==> src/rtl/stopwatch_ctl.sv <==
// stopwatch_ctl
// Controller for a two-digit BCD countdown stopwatch. It drives an external
// down counter through one-cycle tick/load strobes, blinks an LED bank when
// the count reaches 00, and can optionally freeze the display on a lap.
// Optional lap-hold feature: define STOPWATCH_LAP_EN to enable it.
module stopwatch_ctl #(
   parameter int         TICK_DIV = 100000000,
   parameter logic [3:0] INIT_D1  = 4'd3,
   parameter logic [3:0] INIT_D0  = 4'd0
) (
   input  logic        clk,
   input  logic        rst,
   input  logic        pb_start,
   input  logic        pb_lap,
   input  logic [3:0]  dig1_in,
   input  logic [3:0]  dig0_in,
   output logic        cnt_tick,
   output logic        cnt_load,
   output logic [3:0]  load_d1,
   output logic [3:0]  load_d0,
   output logic [3:0]  disp_d1,
   output logic [3:0]  disp_d0,
   output logic [1:0]  state,
   output logic [14:0] light
);

   localparam int             PW        = $clog2(TICK_DIV);
   localparam logic [PW-1:0]  PRESC_MAX = PW'(TICK_DIV - 1);

   typedef enum logic [1:0] {
      ST_IDLE  = 2'b00,
      ST_RUN   = 2'b01,
      ST_PAUSE = 2'b10,
      ST_DONE  = 2'b11
   } state_t;

   state_t         r_state;
   state_t         w_nextState;
   logic [PW-1:0]  r_presc;
   logic [PW-1:0]  w_prescNext;
   logic [14:0]    r_light;
   logic [14:0]    w_lightNext;
   logic           w_zero;
   logic           w_wrap;
   logic           w_load;
   logic           w_tick;

   assign w_zero = (dig1_in == 4'd0) && (dig0_in == 4'd0);
   assign w_wrap = (r_presc == PRESC_MAX);

   // State, prescaler and LED bank registers
   always_ff @(posedge clk or posedge rst) begin
      if (rst) begin
         r_state <= ST_IDLE;
         r_presc <= '0;
         r_light <= '0;
      end else begin
         r_state <= w_nextState;
         r_presc <= w_prescNext;
         r_light <= w_lightNext;
      end
   end

   // Next-state, prescaler, blink and strobe decisions; the zero test on the
   // live digits wins over pb_start in RUN so the count can never underflow
   always_comb begin
      w_nextState = r_state;
      w_prescNext = r_presc;
      w_lightNext = r_light;
      w_load      = 1'b0;
      w_tick      = 1'b0;
      case (r_state)
         ST_IDLE: begin
            w_prescNext = '0;
            if (pb_start) begin
               w_nextState = ST_RUN;
            end else if (pb_lap) begin
               w_load = 1'b1;
            end
         end
         ST_RUN: begin
            w_prescNext = w_wrap ? '0 : r_presc + PW'(1);
            w_tick      = w_wrap && !w_zero;
            if (w_zero) begin
               w_nextState = ST_DONE;
               w_prescNext = '0;
               w_lightNext = '1;
            end else if (pb_start) begin
               w_nextState = ST_PAUSE;
            end
         end
         ST_PAUSE: begin
            if (pb_start) begin
               w_nextState = ST_RUN;
            end else if (pb_lap) begin
               w_load      = 1'b1;
               w_nextState = ST_IDLE;
            end
         end
         ST_DONE: begin
            w_prescNext = w_wrap ? '0 : r_presc + PW'(1);
            if (w_wrap) begin
               w_lightNext = ~r_light;
            end
            if (pb_start || pb_lap) begin
               w_load      = 1'b1;
               w_nextState = ST_IDLE;
               w_prescNext = '0;
               w_lightNext = '0;
            end
         end
         default: begin
            w_nextState = ST_IDLE;
         end
      endcase
   end

   // Strobes are forced low while reset is held; load always beats tick
   assign cnt_load = w_load && !rst;
   assign cnt_tick = w_tick && !w_load && !rst;
   assign load_d1  = INIT_D1;
   assign load_d0  = INIT_D0;
   assign state    = r_state;
   assign light    = r_light;

`ifdef STOPWATCH_LAP_EN
   logic       r_lapHold;
   logic [3:0] r_lapD1;
   logic [3:0] r_lapD0;

   // Lap hold toggles on pb_lap in RUN and is dropped whenever the counter is reloaded
   always_ff @(posedge clk or posedge rst) begin
      if (rst) begin
         r_lapHold <= 1'b0;
         r_lapD1   <= 4'd0;
         r_lapD0   <= 4'd0;
      end else if (w_load) begin
         r_lapHold <= 1'b0;
      end else if ((r_state == ST_RUN) && pb_lap && !pb_start && !w_zero) begin
         r_lapHold <= !r_lapHold;
         if (!r_lapHold) begin
            r_lapD1 <= dig1_in;
            r_lapD0 <= dig0_in;
         end
      end
   end

   assign disp_d1 = r_lapHold ? r_lapD1 : dig1_in;
   assign disp_d0 = r_lapHold ? r_lapD0 : dig0_in;
`else
   assign disp_d1 = dig1_in;
   assign disp_d0 = dig0_in;
`endif

endmodule

==> config.mk <==
export PLATFORM = ihp-sg13g2
export DESIGN_NAME = stopwatch_ctl
export DESIGN_NICKNAME = d
export VERILOG_FILES = /design/src/rtl/stopwatch_ctl.sv
export SDC_FILE = /design/constraint.sdc
export NUM_CORES = 1
export LEC_CHECK = 0
export BUFFER_PORTS_ARGS = -buffer_cell sg13g2_buf_2
export CAP_MARGIN = 20
export CORE_MARGIN = 24
export CORE_UTILIZATION = 35
export DETAILED_ROUTE_END_ITERATION = 16
export GPL_TIMING_DRIVEN = 0
export PLACE_DENSITY = 0.63
export SETUP_SLACK_MARGIN = 0.1
export SLEW_MARGIN = 20
export SYNTH_ARGS = -nofsm -noshare
export SYNTH_HDL_FRONTEND = slang
export SYNTH_SLANG_ARGS = --single-unit
==> constraint.sdc <==
create_clock -name clk -period 3.4 [get_ports clk]
set_input_delay 0 -clock clk [delete_from_list [all_inputs] [get_ports clk]]
set_output_delay 0 -clock clk [all_outputs]
set_load 0.01 [all_outputs]
# After elaboration in Yosys (flattened, before gate mapping)
# Cells that the tools add are included.
[word_totals]
mem_bits_ro = 0
ff_bits = 44
ram_bits = 0
latch_bits = 0
out_inout_bits = 35
inputBits = 12
elab_cells = 52
n_memories = 0
[classes]
mul = 0
n_eq_ne = 10
n_bitwise = 1
n_lt_le_gt_ge = 0
shifts = 0
n_mux = 20
add_sub_neg = 1
n_reduce_logical = 17
div_mod_pow = 0
[op_table]
columns = ["op", "count"]
rows = [
  ["two-way mux 27 bit", 3],
  ["one-hot mux 27 bit (3 select lines)", 1],
  ["two-way mux 15 bit", 3],
  ["one-hot mux 15 bit (2 select lines)", 1],
  ["adder 27 x 1 -> 27 bit (second input constant)", 1],
  ["equality test 27 bit (second input constant)", 1],
  ["inverter 15 bit", 1],
  ["two-way mux 2 bit", 6],
  ["inequality test 3 bit (second input constant)", 3],
  ["zero test 4 bit", 2],
  ["one-hot mux 2 bit (4 select lines)", 1],
  ["inequality test 2 bit (second input constant)", 3],
  ["logical AND 1 bit", 5],
  ["equality test 2 bit (second input constant)", 2],
  ["two-way mux 1 bit", 4],
  ["AND reduction 4 bit", 1],
  ["zero test 1 bit", 3],
  ["AND reduction 3 bit", 1],
  ["nonzero test 3 bit", 1],
  ["equality test 2 x 1 -> 1 bit (second input constant)", 1],
  ["zero test 2 bit", 1],
  ["one-hot mux 1 bit (2 select lines)", 1],
  ["nonzero test 2 bit", 1],
  ["OR reduction 2 bit", 1],
  ["logical OR 1 bit", 1],
]

# Longest topological paths before layout
# Gate-level depths: netlist of run 1.
[depth]
word_depth = 7
mapped_depth = 7
mapped_depth_nobuf = 5

# Worst setup path after synthesis of run 1
# OpenSTA, ideal clock, no wires.
[synth_path]
path_kind = "register to register"
startpoint = "register r_presc[1]"
endpoint = "register r_light[0], in the netlist light[0]"
arrival_ps = 1236
path_stages_with_launch = 8
slack_ps = 2045
n_path_buf = 2
cell_sequence = "dfrbpq_1 -> and4_1 -> buf_8 -> nand3_1 -> or4_1 -> o21ai_1 -> buf_8 -> mux2_1"
[synth_via]
elab_chain_cells = 3
[synth_rtl]
columns = ["element", "line_no", "source"]
rows = [
  ["start, declared", "39", "logic [PW-1:0] r_presc;"],
  ["start signal, assigned", "59", "r_presc <= w_prescNext;"],
  ["equality test 27 bit", "49", "assign w_wrap = (r_presc == PRESC_MAX);"],
  ["inequality test 3 bit (no line)", "-", ""],
  ["AND reduction 3 bit (no line)", "-", ""],
  ["end signal, assigned", "60", "r_light <= w_lightNext;"],
  ["end, declared", "41", "logic [14:0] r_light;"],
]
# No other way between the ends.
# A chain may end at the register's enable or synchronous reset.

# Final worst setup path of run 1
[layout_path]
startpoint = "register r_presc[1]"
endpoint = "register r_light[10], in the netlist light[10]"
# Same word-level chain as after synthesis.

==> metrics.txt, run 1 <==
# TYPE chip_impl_metric gauge
chip_impl_info{name="result_of_the_run",value="finished clean"} 1
chip_impl_metric{name="final_hold_viol_count",unit=""} 0
chip_impl_metric{name="gr-total-overflow",unit=""} 0
chip_impl_info{name="crit_path_start_kind",value="flip-flop"} 1
chip_impl_metric{name="grt_pass1_vias",unit=""} 1992
chip_impl_metric{name="logic_gate_share_of_total_power",unit=""} 0.103
chip_impl_metric{name="synth.cell_area",unit="µm²"} 4260
chip_impl_metric{name="timing.final.ws_setup",unit="ns"} 1.64
chip_impl_metric{name="ant_nets",unit=""} 0
chip_impl_metric{name="achievable-frequency",unit="MHz"} 569
chip_impl_metric{name="routabilityCongestion",unit=""} 0.543
chip_impl_metric{name="drt_drc_violations_left",unit=""} 0
chip_impl_info{name="yosysMostFrequentCell",value="sg13g2_dfrbpq_1"} 1
chip_impl_metric{name="fp.coreArea",unit="µm²"} 11600
chip_impl_metric{name="report.final.slew_viol_count",unit=""} 0
chip_impl_metric{name="grt_max_degree",unit=""} 9
chip_impl_metric{name="clkTransAtPathRegs",unit="ns"} 0.04
chip_impl_metric{name="layout.nets",unit=""} 329
chip_impl_metric{name="final_period_minus_worst_setup_slack",unit="ns"} 1.76
chip_impl_metric{name="yosysWarnings",unit=""} 1
chip_impl_info{name="min-delay-path-class",value="input port to primary output"} 1
chip_impl_metric{name="clkPwrFrac",unit=""} 0.205
chip_impl_metric{name="port-buffer-count",unit=""} 38
chip_impl_metric{name="min_path_cells",unit=""} 3
chip_impl_metric{name="vias",unit=""} 1956
chip_impl_metric{name="detail_route.iter0.violations",unit=""} 67
chip_impl_metric{name="final.fill_count",unit=""} 711
chip_impl_metric{name="seqPwrFrac",unit=""} 0.692
chip_impl_metric{name="cts_post_setup_buffers_inserted",unit=""} 0
chip_impl_metric{name="net_switching_power_of_the_design",unit="W"} 0.000200
chip_impl_metric{name="grt_util_all_layers",unit=""} 0.0450
chip_impl_metric{name="reg2reg_depth",unit=""} 8
chip_impl_metric{name="antenna_violations_before_repair",unit=""} 0
chip_impl_metric{name="worst_pin_slew",unit="ns"} 0.372
chip_impl_metric{name="place_hpwl",unit="mm"} 6.32
chip_impl_metric{name="cellPowerDensity",unit="nW/µm²"} 217
chip_impl_metric{name="post-route-period-util",unit=""} 0.517
chip_impl_metric{name="row_count",unit=""} 28
chip_impl_info{name="synth-main-ff-cell",value="sg13g2_dfrbpq_1"} 1
chip_impl_metric{name="timing.critical_path.required",unit="ns"} 3.51
chip_impl_metric{name="post_drt_via_cell_ratio",unit=""} 6.13
chip_impl_metric{name="antennaDiodeCount",unit=""} 0
chip_impl_info{name="rsz0062_at_grt",value="no"} 1
chip_impl_metric{name="gate_count_after_technology_mapping",unit=""} 247
chip_impl_metric{name="die_height",unit="µm"} 158
chip_impl_metric{name="finalSetupViolations",unit=""} 0
chip_impl_metric{name="ctsLongestPathBuffers",unit=""} 2
chip_impl_info{name="worst_r2r_endpoint",value="light[10]$_DFFE_PP0P_"} 1
chip_impl_metric{name="swShare",unit=""} 0.187
chip_impl_info{name="tritoncts_clock_tree",value="built"} 1
chip_impl_metric{name="synth_seq_area_share",unit=""} 0.506
chip_impl_metric{name="max_cap_violations",unit=""} 0
chip_impl_metric{name="cp_max_fo",unit=""} 8
chip_impl_metric{name="clock_latency",unit="ns"} 0.23
chip_impl_metric{name="chipWidth",unit="µm"} 158
chip_impl_metric{name="mean_post_synth_cell_area",unit="µm²"} 17.2
chip_impl_metric{name="post_synthesis_register_bit_count",unit=""} 44
chip_impl_metric{name="grt_pass1_wl",unit="mm"} 12.6
chip_impl_metric{name="floorplan.die_area",unit="µm²"} 25100
chip_impl_info{name="holdCritStartpoint",value="dig0_in[0]"} 1
chip_impl_metric{name="number_of_max_fanout_violations_in_the_final_report",unit=""} 0
chip_impl_info{name="synth_top_cell_by_area",value="sg13g2_dfrbpq_1"} 1
chip_impl_info{name="end_kind",value="flip-flop"} 1
chip_impl_metric{name="io_pins",unit=""} 47
chip_impl_info{name="ctsRootBufferMaster",value="sg13g2_buf_4"} 1
chip_impl_metric{name="regToRegSetupSlack",unit="ns"} 1.64
chip_impl_metric{name="timing.slew.headroom",unit=""} 0.852
chip_impl_metric{name="first_pass_iters",unit=""} 4
chip_impl_metric{name="flow.area_growth_from_synthesis",unit="%"} 15.7
chip_impl_metric{name="synth_largest_type_area_fraction",unit=""} 0.506
chip_impl_info{name="critical_path_class",value="flip-flop to flip-flop"} 1
chip_impl_info{name="r2r-start",value="r_presc[1]$_DFFE_PP0P_"} 1
chip_impl_metric{name="cellLeakagePower",unit="nW"} 440
chip_impl_metric{name="p_int",unit="W"} 0.000869
chip_impl_metric{name="cts_num_sinks",unit=""} 44
chip_impl_metric{name="postRouteWirelength",unit="mm"} 8.13
chip_impl_metric{name="cts.hold.buffers_added",unit=""} 2
chip_impl_metric{name="ctsResizeCount",unit=""} 0
chip_impl_metric{name="cts_max_level",unit=""} 3
chip_impl_metric{name="routed_wire_length_per_instance",unit="µm"} 25.5
chip_impl_metric{name="place_ws",unit="ns"} 1.65
chip_impl_metric{name="post_route_cells_drive_above_1_share",unit=""} 0.179
chip_impl_metric{name="synth_cell_type_count",unit=""} 31
chip_impl_metric{name="power.ir.vdd_worst",unit="mV"} 1.77
chip_impl_metric{name="initial_core_util",unit=""} 0.366
chip_impl_info{name="synth.top_cells.by_area",value="sg13g2_dfrbpq_1, sg13g2_mux2_1, sg13g2_o21ai_1"} 1
chip_impl_metric{name="finalSetupTns",unit="ns"} 0
chip_impl_info{name="post_synth_most_frequent_cells",value="sg13g2_dfrbpq_1, sg13g2_buf_1, sg13g2_o21ai_1"} 1
chip_impl_info{name="hold_end",value="disp_d0[0]"} 1
chip_impl_metric{name="crit_arrival",unit="ns"} 1.87
chip_impl_metric{name="tritoncts_buffer_count",unit=""} 9
chip_impl_metric{name="clock_skew",unit="ns"} 0.00405
chip_impl_metric{name="floorplan.tapcells",unit=""} 0
## per-layer routing
metal   GRT usage  up-vias  wire length (µm)
Metal3     0.0844       18              4400
Metal5          0        -                 0
Metal2     0.0963      903              3620
Metal4          0        0               110
Metal1          -     1035                 -
## critical path, stage by stage (launching register included)
cell	delay, ns
sg13g2_dfrbpq_1	0.25
sg13g2_and4_1	0.20
sg13g2_buf_8	0.09
sg13g2_nand3_1	0.11
sg13g2_or4_1	0.23
sg13g2_o21ai_1	0.32
sg13g2_buf_8	0.16
sg13g2_buf_1	0.15
sg13g2_mux2_1	0.13
## metrics by stage
step	util	hold WS [ns]	area, µm²	cells	total power [W]
floorplan	-	0.0420	4300	253	0.000813
global placement	0.400	0.189	4650	291	0.000853
detailed placement	0.408	0.193	4740	304	0.000859
CTS	0.424	0.195	4930	319	0.00108
global route	0.424	0.204	4930	319	0.00111
finish	0.424	0.197	4930	319	0.00107
## power groups by stage
stage               Combinational (W)  Sequential (W)  Clock [W]
floorplan                   0.0000640        0.000749          0
global placement             0.000103        0.000750          0
detailed placement           0.000109        0.000750          0
CTS                          0.000111        0.000740   0.000228
global route                 0.000122        0.000742   0.000249
finish                       0.000110        0.000741   0.000219
## sequential cells by signal, indices dropped and copies added (netlist names)
name     flops
light       15
r_presc     27
state        2
## cell families (layout without fill, tap and decap cells)
group	after synthesis	count (layout)	share of synthesized area
AO/OA/AOI/OAI	34	34	0.0818
multiplexers	15	15	0.0660
buffers and inverters	32	98	0.0601
flip-flops	44	44	0.506
AND/OR/NAND/NOR	107	107	0.239
other	2	8	0.00341
XOR/XNOR	13	13	0.0443
## cell type report
class                      instances  area (µm²)  area share
inverter                           6        32.7     0.00663
multi-input combinational        169        1830       0.372
tie                                8        58.1      0.0118
clock inverter                     4        21.8     0.00442
clock buffer                       9         131      0.0265
buffer                            26         223      0.0453
timing repair buffer              53         472      0.0957
sequential                        44        2160       0.437
## cell usage in the layout, fill, tap and decap left out, types with 6 or more instances in the layout
master            n
sg13g2_a21o_1     8
sg13g2_buf_1     36
sg13g2_buf_2     39
sg13g2_buf_4      9
sg13g2_dfrbpq_1  44
sg13g2_inv_1     10
sg13g2_mux2_1    10
sg13g2_nand2_1   16
sg13g2_nand3_1   14
sg13g2_nand4_1   14
sg13g2_nor2_1    18
sg13g2_nor3_1     8
sg13g2_nor4_1    11
sg13g2_o21ai_1   20
sg13g2_tielo      6
sg13g2_xor2_1     8
## worst max-delay path by stage
| stage | startpoint | endpoint | depth (start not counted) | slack, ns |
|---|---|---|---|---|
| 6_report | r_presc[1]$_DFFE_PP0P_ | light[10]$_DFFE_PP0P_ | 8 | 1.64 |
| 5_1_grt | r_presc[1]$_DFFE_PP0P_ | light[10]$_DFFE_PP0P_ | 8 | 1.49 |
| 4_1_cts | r_presc[1]$_DFFE_PP0P_ | light[10]$_DFFE_PP0P_ | 8 | 1.63 |
| 3_5_place_dp | r_presc[1]$_DFFE_PP0P_ | light[2]$_DFFE_PP0P_ | 8 | 1.65 |
| 3_3_place_gp | r_presc[1]$_DFFE_PP0P_ | light[10]$_DFFE_PP0P_ | 7 | 1.82 |
| 2_1_floorplan | r_presc[1]$_DFFE_PP0P_ | light[0]$_DFFE_PP0P_ | 7 | 2.04 |
No activity file was read; power rests on OpenSTA's default activity.
==> run 2: changes to the inputs <==
- clock period: 3.4 -> 1.75 ns (I/O delays scaled with it)
==> run 2 against run 1 <==
Compared with the run above: cell area up 1.4%; global-route usage about the same; sequential share of layout area down 0.53 points; final cell count up 2.2%; worst hold slack about the same; worst setup slack worse by 1.4 ns; critical path depth unchanged; wire length up 1.1%; combinational power up 100%; sequential cell count unchanged; highest routed layer unchanged.
==> metrics.txt, run 2 (synthesis gave the netlist of run 1 again) <==
# TYPE chip_impl_metric gauge
chip_impl_info{name="end_kind",value="flip-flop"} 1
chip_impl_metric{name="routabilityCongestion",unit=""} 0.543
chip_impl_metric{name="die_height",unit="µm"} 158
chip_impl_info{name="rsz0062_at_grt",value="no"} 1
chip_impl_metric{name="clock_skew",unit="ns"} 0.00538
chip_impl_metric{name="number_of_max_fanout_violations_in_the_final_report",unit=""} 0
chip_impl_metric{name="cellPowerDensity",unit="nW/µm²"} 419
chip_impl_info{name="worst_r2r_endpoint",value="light[10]$_DFFE_PP0P_"} 1
chip_impl_metric{name="port-buffer-count",unit=""} 38
chip_impl_metric{name="io_pins",unit=""} 47
chip_impl_metric{name="clkTransAtPathRegs",unit="ns"} 0.04
chip_impl_metric{name="detail_route.iter0.violations",unit=""} 79
chip_impl_info{name="critical_path_class",value="flip-flop to flip-flop"} 1
chip_impl_metric{name="final_hold_viol_count",unit=""} 0
chip_impl_info{name="globalRoute.busiestLayer",value="Metal2"} 1
chip_impl_metric{name="cts_max_level",unit=""} 3
chip_impl_metric{name="grt_max_degree",unit=""} 9
chip_impl_metric{name="chipWidth",unit="µm"} 158
chip_impl_info{name="top_register",value="r_presc"} 1
chip_impl_metric{name="antennaDiodeCount",unit=""} 0
chip_impl_metric{name="reg2reg_depth",unit=""} 8
chip_impl_metric{name="largest_register_ffs",unit=""} 27
chip_impl_metric{name="instances_no_fill",unit=""} 326
chip_impl_metric{name="floorplan.tapcells",unit=""} 0
chip_impl_info{name="layout.cells.most_common_list",value="sg13g2_dfrbpq_1, sg13g2_buf_2, sg13g2_buf_1"} 1
chip_impl_metric{name="post_route_cells_drive_above_1_share",unit=""} 0.190
chip_impl_metric{name="finalSetupTns",unit="ns"} 0
chip_impl_metric{name="use_metal4",unit=""} 0
chip_impl_metric{name="post-route-period-util",unit=""} 0.863
chip_impl_metric{name="post-route-util",unit=""} 0.430
chip_impl_info{name="holdCritStartpoint",value="dig1_in[1]"} 1
chip_impl_metric{name="grt_pass1_wl",unit="mm"} 12.6
chip_impl_metric{name="floorplan.die_area",unit="µm²"} 25100
chip_impl_metric{name="cts_num_sinks",unit=""} 44
chip_impl_info{name="r2r-start",value="r_presc[3]$_DFFE_PP0P_"} 1
chip_impl_metric{name="flow.area_growth_from_synthesis",unit="%"} 17.3
chip_impl_info{name="result_of_the_run",value="finished clean"} 1
chip_impl_metric{name="antenna_violations_before_repair",unit=""} 0
chip_impl_metric{name="min_path_cells",unit=""} 3
chip_impl_metric{name="first_pass_iters",unit=""} 4
chip_impl_metric{name="postRouteWirelength",unit="mm"} 8.22
chip_impl_info{name="ctsRootBufferMaster",value="sg13g2_buf_4"} 1
chip_impl_metric{name="use_metal2",unit=""} 0.0963
chip_impl_metric{name="worst_pin_slew",unit="ns"} 0.371
chip_impl_metric{name="layout.nets",unit=""} 336
chip_impl_metric{name="timing.final.ws_setup",unit="ns"} 0.239
chip_impl_metric{name="detail_route.wirelength.metal2",unit="mm"} 3.70
chip_impl_metric{name="crit_arrival",unit="ns"} 1.62
chip_impl_metric{name="cp_max_fo",unit=""} 8
chip_impl_metric{name="initial_core_util",unit=""} 0.366
chip_impl_metric{name="achievable-frequency",unit="MHz"} 662
chip_impl_metric{name="report.final.slew_viol_count",unit=""} 0
chip_impl_metric{name="grt_util_all_layers",unit=""} 0.0449
chip_impl_info{name="tritoncts_clock_tree",value="built"} 1
chip_impl_metric{name="gr-total-overflow",unit=""} 0
chip_impl_info{name="hold_end",value="disp_d1[1]"} 1
chip_impl_metric{name="max_cap_violations",unit=""} 0
chip_impl_metric{name="place_ws",unit="ns"} 0.000559
chip_impl_metric{name="ctsLongestPathBuffers",unit=""} 2
chip_impl_metric{name="row_count",unit=""} 28
chip_impl_metric{name="total_power",unit="W"} 0.00209
chip_impl_metric{name="timing.critical_path.required",unit="ns"} 1.86
chip_impl_metric{name="final_period_minus_worst_setup_slack",unit="ns"} 1.51
chip_impl_info{name="crit_path_start_kind",value="flip-flop"} 1
chip_impl_metric{name="power.ir.vdd_worst",unit="mV"} 3.32
chip_impl_info{name="mostFrequentLayoutCell",value="sg13g2_dfrbpq_1"} 1
chip_impl_metric{name="ant_nets",unit=""} 0
chip_impl_metric{name="drt_drc_violations_left",unit=""} 0
chip_impl_info{name="min-delay-path-class",value="input port to primary output"} 1
chip_impl_metric{name="grt_util_metal3",unit=""} 0.0842
chip_impl_metric{name="regToRegSetupSlack",unit="ns"} 0.24
chip_impl_metric{name="cellLeakagePower",unit="nW"} 436
chip_impl_metric{name="post_drt_via_cell_ratio",unit=""} 6.08
chip_impl_metric{name="metal3_wl",unit="mm"} 4.41
chip_impl_metric{name="routed_wire_length_per_instance",unit="µm"} 25.2
chip_impl_metric{name="place_hpwl",unit="mm"} 6.32
chip_impl_metric{name="fp.coreArea",unit="µm²"} 11600
chip_impl_metric{name="tritoncts_buffer_count",unit=""} 9
chip_impl_metric{name="dp_cells",unit=""} 304
chip_impl_metric{name="timing.slew.headroom",unit=""} 0.852
chip_impl_metric{name="finalSetupViolations",unit=""} 0
chip_impl_metric{name="vias",unit=""} 1981
chip_impl_metric{name="clock_latency",unit="ns"} 0.23
chip_impl_metric{name="grt_pass1_vias",unit=""} 1991
chip_impl_metric{name="detailroute.wirelength.metal4",unit="µm"} 110
==> run 2: cell type report <==
class                           count  area, µm²
Sequential cell                    44       2160
Clock buffer                        9        131
Inverter                            6       32.7
Clock inverter                      4       21.8
Fill cell                         711       6640
Timing Repair Buffer               60        526
Tie cell                            8       58.1
Buffer                             26        223
Multi-Input combinational cell    169       1850
==> run 2: repair_timing <==
item                                    in CTS  in global routing
hold buffers                                 2                  0
endpoints found under the hold margin        2                  0
resized for setup                            0                  4
endpoints found under the setup margin       8                 23
setup buffers                                1                  6
pin swaps                                    1                  3
==> run 2: worst max-delay path by stage <==
| stage | start | to | slack [ns] | cells past startpoint |
|---|---|---|---|---|
| detailed placement | r_presc[1]$_DFFE_PP0P_ | light[2]$_DFFE_PP0P_ | 0.0006 | 8 |
| global placement | r_presc[1]$_DFFE_PP0P_ | light[10]$_DFFE_PP0P_ | 0.17 | 7 |
| finish | r_presc[3]$_DFFE_PP0P_ | light[10]$_DFFE_PP0P_ | 0.24 | 8 |
| CTS | state[1]$_DFFE_PP0P_ | r_presc[4]$_DFFE_PP0P_ | 0.11 | 8 |
| global route | r_presc[3]$_DFFE_PP0P_ | r_presc[26]$_DFFE_PP0P_ | 0.12 | 8 |
| floorplan | r_presc[1]$_DFFE_PP0P_ | light[0]$_DFFE_PP0P_ | 0.39 | 7 |
==> run 2: where the power goes <==
group,switching [W],internal [W]
clock network,0.000233,0.000196
registers,0.0000307,0.00141
logic,0.000131,0.0000916
total,0.000394,0.00170
==> run 2: layer usage <==
layer / share of wire / vias up
Metal1: - / 1049
Metal2: 0.45 / 912
Metal3: 0.54 / 20
Metal4: 0.013 / 0
Metal5: 0 / -
==> run 2: worst max-delay path: stages (launching register included) <==
cell             delay (ns)
sg13g2_dfrbpq_1        0.22
sg13g2_and4_1          0.19
sg13g2_buf_8           0.09
sg13g2_nand3_1         0.13
sg13g2_or4_1           0.24
sg13g2_o21ai_1         0.18
sg13g2_buf_8           0.12
sg13g2_buf_2           0.11
sg13g2_mux2_1          0.11
==> run 2: through the flow <==
stage / area (µm²) / hold slack, ns
3_3_place_gp: 4650 / 0.189
5_1_grt: 5000 / 0.204
3_5_place_dp: 4740 / 0.193
4_1_cts: 4940 / 0.195
6_report: 5000 / 0.197
2_1_floorplan: 4300 / 0.0420
==> run 3: changes to the inputs <==
- CTS_BUF_LIST: default -> sg13g2_buf_8
==> run 3 against run 2 <==
Compared with the run above: first-iteration DRC count fell by 15%; critical path type unchanged; worst setup slack got worse by 0.0038 ns; highest routed layer unchanged; maximum frequency fell by 0.25%; clock power rose by 52%; critical path depth did not move; clock skew fell by 0.0033 ns; utilization rose by 0.42 points; sequential share of layout area fell by 0.42 points; via count fell by 0.30%; global-route usage barely moved.
==> metrics.txt, run 3 (synthesis gave the netlist of run 1 again) <==
# TYPE chip_impl_metric gauge
chip_impl_info{name="result_of_the_run",value="finished clean"} 1
chip_impl_metric{name="grt_pass1_vias",unit=""} 1978
chip_impl_metric{name="max_cap_violations",unit=""} 0
chip_impl_metric{name="place_ws",unit="ns"} 0.000559
chip_impl_metric{name="drt_drc_violations_left",unit=""} 0
chip_impl_info{name="chain_of_cells_forming_the_critical_path",value="and4_1 -> buf_8 -> nand3_1 -> or4_1 -> a21oi_1 -> buf_1 -> buf_1 -> nor2_1"} 1
chip_impl_metric{name="critical_path_buf_inv_count",unit=""} 3
chip_impl_metric{name="critical_path.max_stage_delay",unit="ns"} 0.24
chip_impl_metric{name="row_count",unit=""} 28
chip_impl_metric{name="floorplan.tapcells",unit=""} 0
chip_impl_info{name="worstSetupStartpoint",value="r_presc[3]$_DFFE_PP0P_"} 1
chip_impl_metric{name="grt_util_all_layers",unit=""} 0.0448
chip_impl_metric{name="finalSetupViolations",unit=""} 0
chip_impl_metric{name="routabilityCongestion",unit=""} 0.543
chip_impl_info{name="ctsRootBufferMaster",value="sg13g2_buf_8"} 1
chip_impl_info{name="r2r-start",value="r_presc[3]$_DFFE_PP0P_"} 1
chip_impl_metric{name="reg2reg_depth",unit=""} 8
chip_impl_metric{name="clkTransAtPathRegs",unit="ns"} 0.03
chip_impl_metric{name="register_area",unit="µm²"} 2160
chip_impl_info{name="mostFrequentLayoutCell",value="sg13g2_dfrbpq_1"} 1
chip_impl_info{name="critical_path_class",value="flip-flop to flip-flop"} 1
chip_impl_info{name="cell_class_contributing_the_biggest_share_of_worst_path_delay",value="simple AND/OR/NAND/NOR gates"} 1
chip_impl_metric{name="timing.critical_path.required",unit="ns"} 1.80
chip_impl_metric{name="achievable-frequency",unit="MHz"} 660
chip_impl_metric{name="grt_max_degree",unit=""} 9
chip_impl_metric{name="crit_arrival",unit="ns"} 1.57
chip_impl_metric{name="cellPowerDensity",unit="nW/µm²"} 460
chip_impl_metric{name="timing.slew.headroom",unit=""} 0.854
chip_impl_metric{name="flow.area_growth_from_synthesis",unit="%"} 18.4
chip_impl_info{name="tritoncts_clock_tree",value="built"} 1
chip_impl_info{name="critical-path-slowest-cell",value="sg13g2_or4_1"} 1
chip_impl_metric{name="clock_latency",unit="ns"} 0.17
chip_impl_info{name="layout.cells.most_common_list",value="sg13g2_dfrbpq_1, sg13g2_buf_2, sg13g2_buf_1"} 1
chip_impl_metric{name="ctsLongestPathBuffers",unit=""} 2
chip_impl_metric{name="cellLeakagePower",unit="nW"} 435
chip_impl_metric{name="post_route_cells_drive_above_1_share",unit=""} 0.191
chip_impl_metric{name="initial_core_util",unit=""} 0.366
chip_impl_metric{name="clock_skew",unit="ns"} 0.00209
chip_impl_metric{name="floorplan.die_area",unit="µm²"} 25100
chip_impl_metric{name="report.final.slew_viol_count",unit=""} 0
chip_impl_metric{name="timing.final.ws_setup",unit="ns"} 0.235
chip_impl_metric{name="grt_pass1_wl",unit="mm"} 12.6
chip_impl_metric{name="cp_max_fo",unit=""} 8
chip_impl_metric{name="largest_register_ffs",unit=""} 27
chip_impl_info{name="top_register",value="r_presc"} 1
chip_impl_info{name="end_kind",value="flip-flop"} 1
chip_impl_metric{name="chipWidth",unit="µm"} 158
chip_impl_metric{name="final.fill_count",unit=""} 708
chip_impl_metric{name="cts_num_sinks",unit=""} 44
chip_impl_info{name="worstSetupEndpoint",value="r_presc[26]$_DFFE_PP0P_"} 1
chip_impl_metric{name="final_period_minus_worst_setup_slack",unit="ns"} 1.51
chip_impl_metric{name="routed_wire_length_per_instance",unit="µm"} 25.5
chip_impl_metric{name="regToRegSetupSlack",unit="ns"} 0.24
chip_impl_metric{name="cp.depth",unit=""} 8
chip_impl_metric{name="cts_max_level",unit=""} 3
chip_impl_metric{name="die_height",unit="µm"} 158
chip_impl_metric{name="first_pass_iters",unit=""} 4
chip_impl_metric{name="detail_route.iter0.violations",unit=""} 67
chip_impl_metric{name="area_of_combinational_cells_with_multiple_inputs",unit="µm²"} 1850
chip_impl_info{name="crit_path_start_kind",value="flip-flop"} 1
chip_impl_metric{name="final_hold_viol_count",unit=""} 0
chip_impl_metric{name="finalSetupTns",unit="ns"} 0
chip_impl_metric{name="ant_nets",unit=""} 0
chip_impl_metric{name="place_hpwl",unit="mm"} 6.32
chip_impl_metric{name="vias",unit=""} 1975
chip_impl_metric{name="post_drt_via_cell_ratio",unit=""} 6.10
chip_impl_info{name="rsz0062_at_grt",value="no"} 1
chip_impl_metric{name="gr-total-overflow",unit=""} 0
chip_impl_metric{name="min_path_cells",unit=""} 3
chip_impl_metric{name="worst_pin_slew",unit="ns"} 0.367
chip_impl_metric{name="fp.coreArea",unit="µm²"} 11600
chip_impl_info{name="worst_r2r_endpoint",value="r_presc[26]$_DFFE_PP0P_"} 1
chip_impl_metric{name="power.ir.vdd_worst",unit="mV"} 4.74
chip_impl_metric{name="antennaDiodeCount",unit=""} 0
chip_impl_metric{name="port-buffer-count",unit=""} 38
chip_impl_metric{name="post-route-period-util",unit=""} 0.866
chip_impl_metric{name="number_of_max_fanout_violations_in_the_final_report",unit=""} 0
chip_impl_info{name="min-delay-path-class",value="input port to flip-flop"} 1
chip_impl_metric{name="layout.nets",unit=""} 334
chip_impl_metric{name="io_pins",unit=""} 47
chip_impl_metric{name="tritoncts_buffer_count",unit=""} 9
chip_impl_metric{name="postRouteWirelength",unit="mm"} 8.25
chip_impl_metric{name="antenna_violations_before_repair",unit=""} 0
chip_impl_info{name="worst_path_most_repeated_cell",value="sg13g2_buf_1"} 1
-- run 3: changes by cell type in the layout (fill, tap and decap cells not counted) --
cell                  before  now
sg13g2_buf_8               2   11
sg13g2_dlygate4sd3_1       2    0
sg13g2_buf_4               9    0
-- run 3: layout make-up --
| type | instances | area share |
|---|---|---|
| timing repair buffer | 58 | 0.0978 |
| clock buffer | 9 | 0.0421 |
| inverter | 6 | 0.00647 |
| sequential | 44 | 0.428 |
| clock inverter | 4 | 0.00431 |
| multi-input combinational | 169 | 0.366 |
| buffer | 26 | 0.0442 |
| tie | 8 | 0.0115 |
-- run 3: how the worst min path moves through the flow --
stage / slack, ns / end / from
final: 0.04 / state[0]$_DFFE_PP0P_ / pb_start
after global routing: 0.06 / state[0]$_DFFE_PP0P_ / pb_start
after CTS: 0.03 / state[0]$_DFFE_PP0P_ / pb_start
after detailed placement: 0.19 / disp_d1[1] / dig1_in[1]
after global placement: 0.19 / cnt_tick / rst
after floorplan: 0.04 / cnt_tick / rst
-- run 3: per-layer routing --
| layer | track usage | share of wire | vias up | wire, µm |
|---|---|---|---|---|
| Metal1 | - | - | 1044 | - |
| Metal2 | 0.0978 | 0.45 | 907 | 3710 |
| Metal3 | 0.0827 | 0.54 | 24 | 4420 |
| Metal4 | 0 | 0.015 | 0 | 123 |
| Metal5 | 0 | 0 | - | 0 |
-- run 3: per-stage QoR --
stage	utilization	cell area [µm²]	power [W]	instances	hold slack (ns)
floorplan	-	4300	0.00158	253	0.0420
global placement	0.400	4650	0.00166	291	0.189
global route	0.434	5050	0.00240	324	0.0583
finish	0.434	5050	0.00232	324	0.0441
detailed placement	0.408	4740	0.00167	304	0.193
CTS	0.428	4980	0.00232	318	0.0342
-- run 3: repair_timing --
action | in CTS | in global routing
endpoints found under the setup margin | 8 | 23
setup buffers | 1 | 6
hold buffers | 0 | 0
pin swaps | 1 | 3
resized for setup | 0 | 4
-- run 3: power breakdown --
part | switching [W] | total, W | internal (W)
logic | 0.000131 | 0.000220 | 0.0000892
registers | 0.0000311 | 0.00145 | 0.00142
clock network | 0.000266 | 0.000651 | 0.000385
-- run 3: tightest hold or removal path, delay by kind of cell --
kind	cells	cell delay [ns]
AOI/OAI and AO/OA	1	0.04
buffers and inverters	1	0.08
and+or+nand+nor	1	0.06
